`config.mk`:
```
export PLATFORM = asap7
export DESIGN_NAME = product_accumulator
export DESIGN_NICKNAME = d
export VERILOG_FILES = /design/src/rtl/product_accumulator.sv
export SDC_FILE = /design/constraint.sdc
export NUM_CORES = 1
export LEC_CHECK = 0
export ABC_CLOCK_PERIOD_IN_PS = 480
export BUFFER_PORTS_ARGS = -buffer_cell BUFx2_ASAP7_75t_R
export CORE_ASPECT_RATIO = 0.5
export CORE_UTILIZATION = 45
export CORNER = BC
export CTS_CLUSTER_DIAMETER = 8
export DETAILED_ROUTE_END_ITERATION = 7
export PLACE_DENSITY = 0.63
export SKIP_CTS_REPAIR_TIMING = 1
export SLEW_MARGIN = 20
export SYNTH_ARGS = -nofsm -noshare
export SYNTH_HDL_FRONTEND = slang
export SYNTH_SLANG_ARGS = --single-unit
```
`constraint.sdc`:
```
# times in ps, capacitances in fF
create_clock -name clk -period 480 [get_ports clk]
set_clock_uncertainty 20 [all_clocks]
set_input_delay 24 -clock clk [delete_from_list [all_inputs] [get_ports clk]]
set_output_delay 24 -clock clk [all_outputs]
set_load 10 [all_outputs]
```
`src/rtl/product_accumulator.sv`:
```
// product_accumulator: sums ACC_LEN unsigned products from the multiplier
// stage into one saturating ACC_W-bit result. The result is held until the
// consumer takes it.
//
// Handshake (both ports): a transfer happens on a rising edge exactly when
// valid and ready are both 1. in_ready is 1 only in ACCUM. out_valid is 1
// only in HOLD. A result is held stable until out_ready is seen. There is
// no bypass: in_ready stays 0 in the cycle the result is consumed.
module product_accumulator #(
  parameter int D_SIZE  = 8,
  parameter int ACC_LEN = 4,
  parameter int ACC_W   = 20
) (
  input  logic                             clk,
  input  logic                             rst,
  input  logic                             in_valid,
  output logic                             in_ready,
  input  logic [2*D_SIZE:0]                in_prod,
  output logic                             out_valid,
  input  logic                             out_ready,
  output logic [ACC_W-1:0]                 out_sum,
  output logic                             out_ovf,
  output logic [$clog2(ACC_LEN+1)-1:0]     count
);

  localparam int PW = 2*D_SIZE + 1;
  localparam int CW = $clog2(ACC_LEN+1);
  localparam logic [CW-1:0] LAST = CW'(ACC_LEN - 1);

  generate
    if (ACC_W < PW) begin : g_bad_acc_w
      $error("product_accumulator: ACC_W must be >= 2*D_SIZE+1");
    end
    if (ACC_LEN < 1) begin : g_bad_acc_len
      $error("product_accumulator: ACC_LEN must be >= 1");
    end
  endgenerate

  typedef enum logic {ACCUM = 1'b0, HOLD = 1'b1} state_t;

  state_t              state;
  state_t              state_next;
  logic [ACC_W-1:0]    acc;
  logic                acc_ovf;
  logic [ACC_W:0]      sum_ext;
  logic                carry;
  logic [ACC_W-1:0]    sat_sum;
  logic                xfer;
  logic                last_xfer;

  // Saturating add of the zero-extended product into the running sum.
  always_comb begin
    sum_ext = {1'b0, acc} + {{(ACC_W+1-PW){1'b0}}, in_prod};
    carry   = sum_ext[ACC_W];
    sat_sum = carry ? {ACC_W{1'b1}} : sum_ext[ACC_W-1:0];
  end

  // Next-state and handshake outputs. in_valid is ignored in HOLD, and
  // out_ready is ignored in ACCUM.
  always_comb begin
    state_next = state;
    in_ready   = 1'b0;
    out_valid  = 1'b0;
    xfer       = 1'b0;
    last_xfer  = 1'b0;
    case (state)
      ACCUM: begin
        in_ready  = 1'b1;
        xfer      = in_valid;
        last_xfer = in_valid && (count == LAST);
        if (last_xfer) state_next = HOLD;
      end
      HOLD: begin
        out_valid = 1'b1;
        if (out_ready) state_next = ACCUM;
      end
      default: state_next = ACCUM;
    endcase
  end

  // State register.
  always_ff @(posedge clk) begin
    if (rst) state <= ACCUM;
    else     state <= state_next;
  end

  // Accumulator, group count, sticky overflow and registered result.
  // Reset discards any partial sum or pending result.
  always_ff @(posedge clk) begin
    if (rst) begin
      acc     <= '0;
      acc_ovf <= 1'b0;
      count   <= '0;
      out_sum <= '0;
      out_ovf <= 1'b0;
    end else if (last_xfer) begin
      out_sum <= sat_sum;
      out_ovf <= acc_ovf | carry;
      acc     <= '0;
      acc_ovf <= 1'b0;
      count   <= '0;
    end else if (xfer) begin
      acc     <= sat_sum;
      acc_ovf <= acc_ovf | carry;
      count   <= count + CW'(1);
    end
  end

endmodule

```
---- Word level (Yosys, flattened, before mapping) ----
Index checks and enable logic that the tools add are counted.
operators by class
  add/subtract/negate cells ............... 2
  equal/unequal tests ..................... 1
  muxes and demuxes ....................... 8
  bitwise gates (word level) .............. 2
  reductions and logical operators ........ 2
operators by type and width
  kind                 number
  $add 20x17->21       1
  $mux 20              1
  $mux 1               6
  $add 3x1->3 const B  1
  $eq 3x2->1 const B   1
  $pmux 1 s2           1
  $reduce_or 2->1      1
  $logic_and 1x1->1    1
  $not 1->1            1
  $or 1x1->1           1
storage, ports and cells
  register bits after elaboration ......... 46
  word-level logic and storage cells ...... 21

---- Depth between registers and ports, before layout ----
Gate-level depths: netlist (run 1).
  word-level depth ........................ 4
  depth in mapped cells ................... 11
  mapped depth without buffers ............ 10

---- Least setup slack after synthesis (run 1) ----
No wires, ideal clock.
  path kind ............................... register -> register
  start point ............................. register acc[0]
  end point ............................... register out_ovf
  arrival time ............................ 286.9 ps
  setup slack ............................. 162.9 ps
  stages on the path, launching flop included .. 12
  clock period less this slack ............ 317.1 ps
  path through ............................ DFFHQNx1 INVx1 NAND2x1 FAx1 MAJx2 OA211x2 OR3x2 AOI211x1 NOR3x2 BUFx6f OR3x1 OA211x2
on the way
  word-level cells in the longest chain between the ends .. 2
RTL lines
  element                   line  RTL
  start: declaration        43    logic [ACC_W-1:0] acc;
  start signal: assignment  103   acc <= sat_sum;
  $add 20x17->21            53    sum_ext = {1'b0, acc} + {{(ACC_W+1-PW){1'b0}}, in_prod};
  $or 1x1->1                98    out_ovf <= acc_ovf | carry;
  end signal: assignment    98
  end: declaration          22    output logic out_ovf,
Every way passes these cells.
A chain may end at the register's enable or synchronous reset.

---- Worst setup path after layout (run 1) ----
  start point ............................. register acc[0]
  end point ............................... register acc[0]
on the way
  word-level cells in the longest chain between the ends .. 2
RTL lines
  element         line  RTL
  $add 20x17->21  53
  $mux 20         55    sat_sum = carry ? {ACC_W{1'b1}} : sum_ext[ACC_W-1:0];
Every way passes these cells.

==> flow_summary.yaml, run 1 <==
outcome:
  status: "completed"
setup_path:
  path_buf_inv: 1
  worst-r2r-setup-slack_ps: 147
  cp.depth: 10
  crit_top_cell: "OA211x2"
  path_cells: "INVx1 -> NAND2x1 -> FAx1 -> MAJx2 -> OA211x2 -> OR3x2 -> AOI211x1 -> NOR3x2 -> OR3x1 -> OA211x2"
  path_delay_family: "simple AND/OR/NAND/NOR gates"
  cp-end-kind: "register"
  path_max_fanout: 16
  crit_required_ps: 504
  worstRegToRegCells: 10
  max_stage_delay_ps: 43
  cp.arrival_ps: 357
  crit_path_start_kind: "register"
  crit_type: "reg -> reg"
  critical_path.slowest_cell: "DFFHQNx1"
power:
  peakVddDrop_mv: 1.88
  p_per_area_nw_per_um2: 8390
  leakage_nw: 35.0
drt:
  first_iter_violations: 82
  route.m4.wl_um: 94
  drc: 0
  dr.pass1.iters: 4
  vias: 3381
  m2_length_um: 402
  postRouteAntennaNets: 0
  vias_per_cell: 7.38
  dr_wl_m3_um: 413
  wirelength_um: 938
  wire_per_inst_um: 2.05
clock_tree:
  cts_buffer_depth: 2
  ctsHtreeMaxLevel: 2
  clock-sinks: 46
  cts_tree: "done"
  cts_root_buf: "BUFx4"
  clkTransAtPathRegs_ps: 21
  clock_latency_ps: 44
  cts_made_buffers: 5
timing:
  setup_viol: 0
  tightestPinTransition_ps: 189
  holdWs_ps: 1.90
  slew-limit-headroom_pct: 41.0
  fin_crit_sh_pct: 69.3
  fin_crit_ps: 333
  hold_viol: 0
  max_freq_mhz: 3000
  finalSetupTns_ps: 0
  final_max_slew_viol_count: 0
  rsz0062_at_grt: "no"
yosys:
  netlist_area_um2: 45.3
  synth_most_common_cell: "INVx1"
  synth_async_sr_flop_share_pct: 0
  synth_area_per_cell_um2: 0.125
  yosys_warnings: 1
  synth_seq_cells: 46
  yosys-top-cells-area: "DFFHQNx1 30%, OA211x2 9.5%, XNOR2x2 8.5%"
  synth_ff_type: "DFFHQNx1"
  synth_area_leader_cell: "DFFHQNx1"
  synth_seq_area_share_pct: 29.6
  synthesis.nets: 384
  yosys.cell_types.count: 35
  syn_inst: 362
  synth_top_area_share_pct: 29.6
  synth_common_cells: "51 x INVx1, 46 x DFFHQNx1, 37 x OA211x2"
cells_and_area:
  layout.cells.non_filler: 458
  layout-drive-gt1-share_pct: 48.0
  fin_nets: 429
  fillerInstances: 534
  design_area_um2: 50.4
  diodes: 0
  areaGrowthSynthToFinish_pct: 11.2
hold_path:
  hp-class: "in -> reg"
  min_path_cells: 4
placement:
  placedCellCount: 444
  port_buffers: 46
  place_area_um2: 49.0
  dpl.hpwl_um: 740
  routabilityCongestion: 0.564
die:
  num_rows: 25
  fp.dieW_um: 16.2
  design.core.area_um2: 95.5
  ios: 47
  die_area_um2: 147
  start_util_pct: 47.5
  die-height_um: 9.10
global_routing:
  grt_pass1_vias: 3039
  grt_pass1_wl_mm: 1.47
  grt_max_degree: 30
  gr-total-overflow: 0
  track_usage_pct: 7.89
run:
  maxCapViolCount: 0
where the power goes:
part | switching (W) | internal, W | total (W)
combinational | 0.0000785 | 0.0000835 | 0.000162
clock | 0.0000532 | 0.0000424 | 0.0000955
sequential | 0.00000910 | 0.000156 | 0.000166
registers in the layout, summed over array words and instances, names as in the netlist:
signal and flops:
acc 20, acc_ovf 1, count 3, out_ovf 1, out_sum 20, state 1
logic make-up after synthesis:
group / share of synthesized area [%]
AND/OR/NAND/NOR: 22.5
buffers and inverters: 7.36
XOR/XNOR: 11.4
flip-flops: 29.6
adder cells (fa/ha/maj): 1.90
AO/OA/AOI/OAI: 27.2
final timing paths:
| check | end | from |
|---|---|---|
| min | out_sum[19]$_SDFFE_PP0P_ | rst |
| max | acc[0]$_SDFFE_PP0P_ | acc[0]$_SDFFE_PP0P_ |
| max reg2reg | acc[0]$_SDFFE_PP0P_ | acc[0]$_SDFFE_PP0P_ |
| min reg2reg | out_sum[19]$_SDFFE_PP0P_ | out_sum[19]$_SDFFE_PP0P_ |
worst reg2reg max path, stage by stage, from the launching register on:
cell and delay, ps:
DFFHQNx1 43, INVx1 14, NAND2x1 15, FAx1 21, MAJx2 26, OA211x2 24
OR3x2 31, AOI211x1 37, NOR3x2 41, OR3x1 35, OA211x2 28
metrics by stage:
stage | util [%] | total power [W] | setup WS, ps
6_report | 52.8 | 0.000423 | 147
5_1_grt | 52.8 | 0.000435 | 138
4_1_cts | 52.3 | 0.000424 | 148
3_5_place_dp | 51.4 | 0.000332 | 145
3_3_place_gp | 51.4 | 0.000331 | 153
2_1_floorplan | - | 0.000309 | 163
area by class of cell:
cell class                      count  area [um2]  area share (%)
Multi-Input combinational cell    251        28.6            56.7
Sequential cell                    46        13.4            26.6
Timing Repair Buffer               52        3.79            7.52
Inverter                           51        2.23            4.42
Tap cell                           50        1.46            2.89
Clock buffer                        6       0.744            1.47
Clock inverter                      2       0.190           0.376
cell usage in the layout, fill, tap and decap left out:
cell and n:
BUFx12 1, XOR2x2 4, AO21x1 20, AO22x1 5
BUFx2 52, FAx1 1, OR2x2 15, AND2x2 32
INVx3 1, MAJx2 5, INVx6 1, OA21x2 11
XNOR2x2 24, NOR3x2 1, OA211x2 37, AOI221x1 6
NOR2x1 6, BUFx4 5, AND3x1 7, OA31x2 1
INVx1 51, OR3x1 17, AO221x1 2, AND4x1 5
DFFHQNx1 46, OR3x2 2, OA22x2 1, OR4x1 2
OAI21x1 6, NAND2x1 22, AOI211x1 3, AO211x2 1
AOI21x1 3, NAND3x1 2, AO32x1 4, AO222x2 2
XNOR2x1 4
layer usage:
layer,vias to the layer above,part of all wire (%),track usage (%)
M1,1330,-,-
M2,1833,43,19.2
M3,187,44,14.7
M4,31,10,2.25
M5,0,3.1,2.09
M6,0,0,0
M7,-,0,0
Power figures use the tool's default switching activity.
==> run 2, diff against run 1 <==
- ABC_CLOCK_PERIOD_IN_PS: 480 -> 280
- PLACE_DENSITY: 0.63 -> 0.66
- clock period: 480 -> 280 ps (I/O delays scaled with it)
==> flow_summary.yaml, run 2 (same netlist as run 1, synthesis figures left out) <==
outcome:
  status: "finished with violations"
  violations: "setup timing"
cells_and_area:
  final_cell_mix: "56 x BUFx2, 51 x INVx1, 46 x DFFHQNx1, 37 x OA211x2, 30 x AND2x2"
  diodes: 0
  layout.cells.non_filler: 491
  fin_nets: 462
  final_core_util_pct: 56.6
  areaGrowthSynthToFinish_pct: 19.2
  layout-drive-gt1-share_pct: 53.5
  final_common_cell: "BUFx2"
  largestRegisters: "acc: 20 flops, out_sum: 20 flops, count: 3 flops"
setup_path:
  worstRegToRegCells: 11
  critPathLaunch: "acc[0]$_SDFFE_PP0P_"
  worst-r2r-setup-slack_ps: -13
  crit_type: "reg -> reg"
  path_max_fanout: 5
  crit_path_start_kind: "register"
  regToRegEndpoint: "acc[0]$_SDFFE_PP0P_"
  cp.arrival_ps: 318
  cp-end-kind: "register"
  reg2reg_from: "acc[0]$_SDFFE_PP0P_"
  crit_required_ps: 305
timing:
  fin_crit_sh_pct: 105
  max_freq_mhz: 3420
  slew-limit-headroom_pct: 73.8
  setup_slack_ps: -12.8
  fin_crit_ps: 293
  finalSetupTns_ps: -285
  hold_viol: 0
  setup_viol: 36
  final_max_slew_viol_count: 0
  tightestPinTransition_ps: 83.9
  rsz0062_at_grt: "yes"
clock_tree:
  cts_made_buffers: 5
  clock_latency_ps: 44
  cts_tree: "done"
  ctsHtreeMaxLevel: 2
  cts_buffer_depth: 2
  cts_root_buf: "BUFx4"
  clock-sinks: 46
  clkTransAtPathRegs_ps: 22
placement:
  placedCellCount: 467
  post-place-ws_ps: -19.6
  routabilityCongestion: 0.574
  dpl.hpwl_um: 803
  port_buffers: 46
die:
  design.core.area_um2: 95.5
  start_util_pct: 47.5
  ios: 47
  fp.dieW_um: 16.2
  die-height_um: 9.10
  die_area_um2: 147
  num_rows: 25
power:
  leakage_nw: 39.4
  p_per_area_nw_per_um2: 14000
  p_total_w: 0.000758
  peakVddDrop_mv: 3.27
global_routing:
  grt_max_degree: 30
  gr-total-overflow: 0
  track_usage_pct: 8.58
  grt_pass1_vias: 3249
  grt_pass1_wl_mm: 1.58
run:
  maxCapViolCount: 0
drt:
  first_iter_violations: 107
  wire_per_inst_um: 2.09
  dr.pass1.iters: 4
  wirelength_mm: 1.03
  vias: 3595
  vias_per_cell: 7.32
  drc: 0
  postRouteAntennaNets: 0
hold_path:
  hp-start: "in_prod[15]"
  hold-path-endpoint: "acc[15]$_SDFFE_PP0P_"
  hp-class: "in -> reg"
  min_path_cells: 4
-- run 2: cell count changes in the layout (fill, tap and decap cells not counted) --
cell / delta
AND2x2: -2
BUFx6f: +4
BUFx4f: +1
NAND2x2: +7
NAND2x1: -7
BUFx2: +4
AND2x4: +2
BUFx3: +24
-- run 2: where the power goes --
| group | switching, W | total, W | internal [W] |
|---|---|---|---|
| clock | 0.0000918 | 0.000164 | 0.0000726 |
| sequential | 0.0000140 | 0.000282 | 0.000268 |
| combinational | 0.000146 | 0.000311 | 0.000165 |
-- run 2: worst max-delay path by stage --
stage	endpoint	slack, ps	cells after the start
after floorplan	out_ovf$_SDFFE_PP0P_	-31	11
after global placement	out_sum[11]$_SDFFE_PP0P_	-16	10
after detailed placement	out_sum[11]$_SDFFE_PP0P_	-20	10
after CTS	acc[13]$_SDFFE_PP0P_	-15	10
after global routing	out_sum[17]$_SDFFE_PP0P_	-19	12
final	acc[0]$_SDFFE_PP0P_	-13	11
-- run 2: final cells by class --
cell class / count / area, um2
Multi-Input combinational cell: 251 / 29.1
Inverter: 51 / 2.23
Tap cell: 50 / 1.46
Fill cell: 524 / 41.5
Timing Repair Buffer: 85 / 6.88
Clock buffer: 6 / 0.744
Clock inverter: 2 / 0.190
Sequential cell: 46 / 13.4
-- run 2: per-layer routing --
layer	vias up	wire (um)	GRT usage, %
M6	0	0	0
M7	-	0	0
M2	1965	437	21.0
M1	1397	-	-
M5	0	27	2.06
M4	27	102	2.36
M3	206	459	16.1
-- run 2: worst max-delay path, stage by stage, from the launching register on --
cell	delay (ps)
DFFHQNx1	43
INVx1	11
NAND2x1	12
FAx1	19
MAJx2	25
OA211x2	24
OR3x2	26
AOI211x1	25
NOR3x2	19
BUFx3	21
OR3x1	20
OA211x2	27
-- run 2: metrics by stage --
stage          hold WS, ps  area, um2
5_1_grt               1.53       54.0
4_1_cts              -37.9       52.5
2_1_floorplan         3.69       45.8
6_report             0.655       54.0
3_3_place_gp          11.4       51.5
3_5_place_dp          11.5       51.5
==> run 3, diff against run 2 <==
- ABC_AREA: not set -> 1
- PLACE_DENSITY: 0.66 -> not set
- PLACE_DENSITY_LB_ADDON: not set -> 0.05
- TNS_END_PERCENT: not set -> 5
==> flow_summary.yaml, run 3 <==
outcome:
  status: "completed"
setup_path:
  worstRegToRegCells: 12
  path_buf_inv: 2
  crit_type: "reg -> reg"
  cp-end-kind: "register"
  path_max_fanout: 8
  path_delay_family: "compound AO/OA/AOI/OAI gates"
  crit_required_ps: 302
  cp.arrival_ps: 283
  critical_path.slowest_cell: "DFFHQNx1"
  crit_path_start_kind: "register"
  path_cells: "NOR2x1 -> INVx1 -> FAx1 -> NAND2x1 -> NOR2x1 -> OAI21x1 -> OAI21x1 -> AOI21x1 -> NOR2x2 -> BUFx6f -> AOI21x1 -> AOI21x1"
  max_stage_delay_ps: 42
  cp.depth: 12
  crit_top_cell: "AOI21x1"
  worst-r2r-setup-slack_ps: 19
yosys:
  yosys.cell_types.count: 31
  synth_top_area_share_pct: 26.3
  synth_area_leader_cell: "DFFHQNx1"
  yosys_warnings: 1
  synth_common_cells: "79 x INVx1, 65 x AOI21x1, 55 x NOR2x1"
  synth_seq_cells: 46
  synth_most_common_cell: "INVx1"
  synth_async_sr_flop_share_pct: 0
  yosys-top-cells-area: "DFFHQNx1 26%, AOI21x1 15%, NOR2x1 9.4%"
  synth_area_per_cell_um2: 0.116
  synth_ff_type: "DFFHQNx1"
  netlist_area_um2: 51.0
  synth_seq_area_share_pct: 26.3
  synthesis.nets: 460
  syn_inst: 438
power:
  p_per_area_nw_per_um2: 13900
  leakage_nw: 35.5
  peakVddDrop_mv: 4.19
timing:
  fin_crit_ps: 261
  hold_viol: 0
  finalSetupTns_ps: 0
  max_freq_mhz: 3840
  final_max_slew_viol_count: 0
  slew-limit-headroom_pct: 61.8
  rsz0062_at_grt: "no"
  tightestPinTransition_ps: 122
  fin_crit_sh_pct: 93.1
  setup_viol: 0
hold_path:
  min_path_cells: 6
  hp-class: "in -> reg"
cells_and_area:
  final_core_util_pct: 52.9
  final_common_cell: "INVx1"
  fin_nets: 528
  layout-drive-gt1-share_pct: 26.2
  largestRegisters: "acc: 20 flops, out_sum: 20 flops, count: 3 flops"
  diodes: 0
  fillerInstances: 647
  areaGrowthSynthToFinish_pct: 13.6
  final_cell_mix: "79 x INVx1, 65 x AOI21x1, 64 x BUFx2, 55 x NOR2x1, 46 x DFFHQNx1"
die:
  fp.dieW_um: 17.0
  die_area_um2: 162
  ios: 47
  num_rows: 27
  design.core.area_um2: 109
  start_util_pct: 46.6
  die-height_um: 9.53
placement:
  dpl.hpwl_um: 801
  routabilityCongestion: 0.598
  port_buffers: 46
drt:
  vias: 3559
  route.m4.wl_um: 61
  drc: 0
  m2_length_um: 448
  wire_per_inst_um: 1.71
  vias_per_cell: 6.34
  dr.pass1.iters: 4
  dr_wl_m3_um: 420
  postRouteAntennaNets: 0
  first_iter_violations: 48
  top_layer_used: "M6"
  wirelength_um: 957
clock_tree:
  ctsHtreeMaxLevel: 2
  clock_latency_ps: 44
  cts_made_buffers: 5
  cts_tree: "done"
  clock-sinks: 46
  cts_buffer_depth: 2
  cts_root_buf: "BUFx4"
  clkTransAtPathRegs_ps: 22
global_routing:
  track_usage_pct: 7.63
  grt_pass1_vias: 3357
  gr-total-overflow: 0
  grt_max_degree: 23
  grt_pass1_wl_mm: 1.58
run:
  maxCapViolCount: 0
## run 3: routing by layer
layer | vias up | track usage [%]
M1 | 1503 | -
M2 | 1903 | 19.2
M3 | 124 | 13.6
M4 | 27 | 2.50
M5 | 2 | 1.88
M6 | 0 | 0
M7 | - | 0
## run 3: logic make-up (layout without fill, tap and decap cells)
kind of cell	count (synthesis)	after routing	share of synthesized area [%]
AOI/OAI and AO/OA	142	142	31.0
and+or+nand+nor	119	119	22.1
buffers and inverters	99	168	10.2
DFF	46	46	26.3
xor gates and xnor gates	30	30	9.67
adders and majority gates	2	2	0.658
## run 3: report_power, final
part	internal, W	leakage, nW	switching (W)
logic	0.000142	27.2	0.000216
clock network	0.0000746	0.734	0.0000863
registers	0.000267	7.49	0.0000192
## run 3: area by class of cell
cell class,count,area (um2),area share (%)
clock buffer,7,0.816,1.41
clock inverter,1,0.102,0.176
inverter,84,3.79,6.55
multi-input combinational,293,32.3,55.9
sequential,46,13.4,23.2
tap,54,1.57,2.72
timing repair buffer,76,5.85,10.1
## run 3: final timing paths
kind / to / start
setup / recovery: acc[14]$_SDFFE_PP0P_ / acc[0]$_SDFFE_PP0P_
hold / removal: out_sum[14]$_SDFFE_PP0P_ / in_prod[14]
setup reg to reg: acc[14]$_SDFFE_PP0P_ / acc[0]$_SDFFE_PP0P_
hold reg to reg: out_sum[10]$_SDFFE_PP0P_ / out_sum[10]$_SDFFE_PP0P_
## run 3: metrics by stage
| step | total power [W] | hold slack (ps) | worst slack, ps | std cells | instance area, um2 |
|---|---|---|---|---|---|
| final | 0.000805 | 3.59 | 19.3 | 561 | 57.9 |
| after global routing | 0.000832 | 4.35 | 8.82 | 561 | 57.9 |
| after CTS | 0.000805 | -33.9 | 18.3 | 544 | 56.6 |
| after detailed placement | 0.000651 | 15.8 | 13.2 | 536 | 55.7 |
| after global placement | 0.000650 | 15.5 | 17.5 | 536 | 55.7 |
| after floorplan | 0.000607 | 3.69 | 0.472 | 438 | 51.0 |
## run 3: worst reg2reg max path, stage delays in order, from the launching register on
cell      delay (ps)
DFFHQNx1          42
NOR2x1            14
INVx1             16
FAx1              20
NAND2x1           14
NOR2x1            10
OAI21x1           14
OAI21x1           13
AOI21x1           20
NOR2x2            25
BUFx6f            25
AOI21x1           17
AOI21x1            9
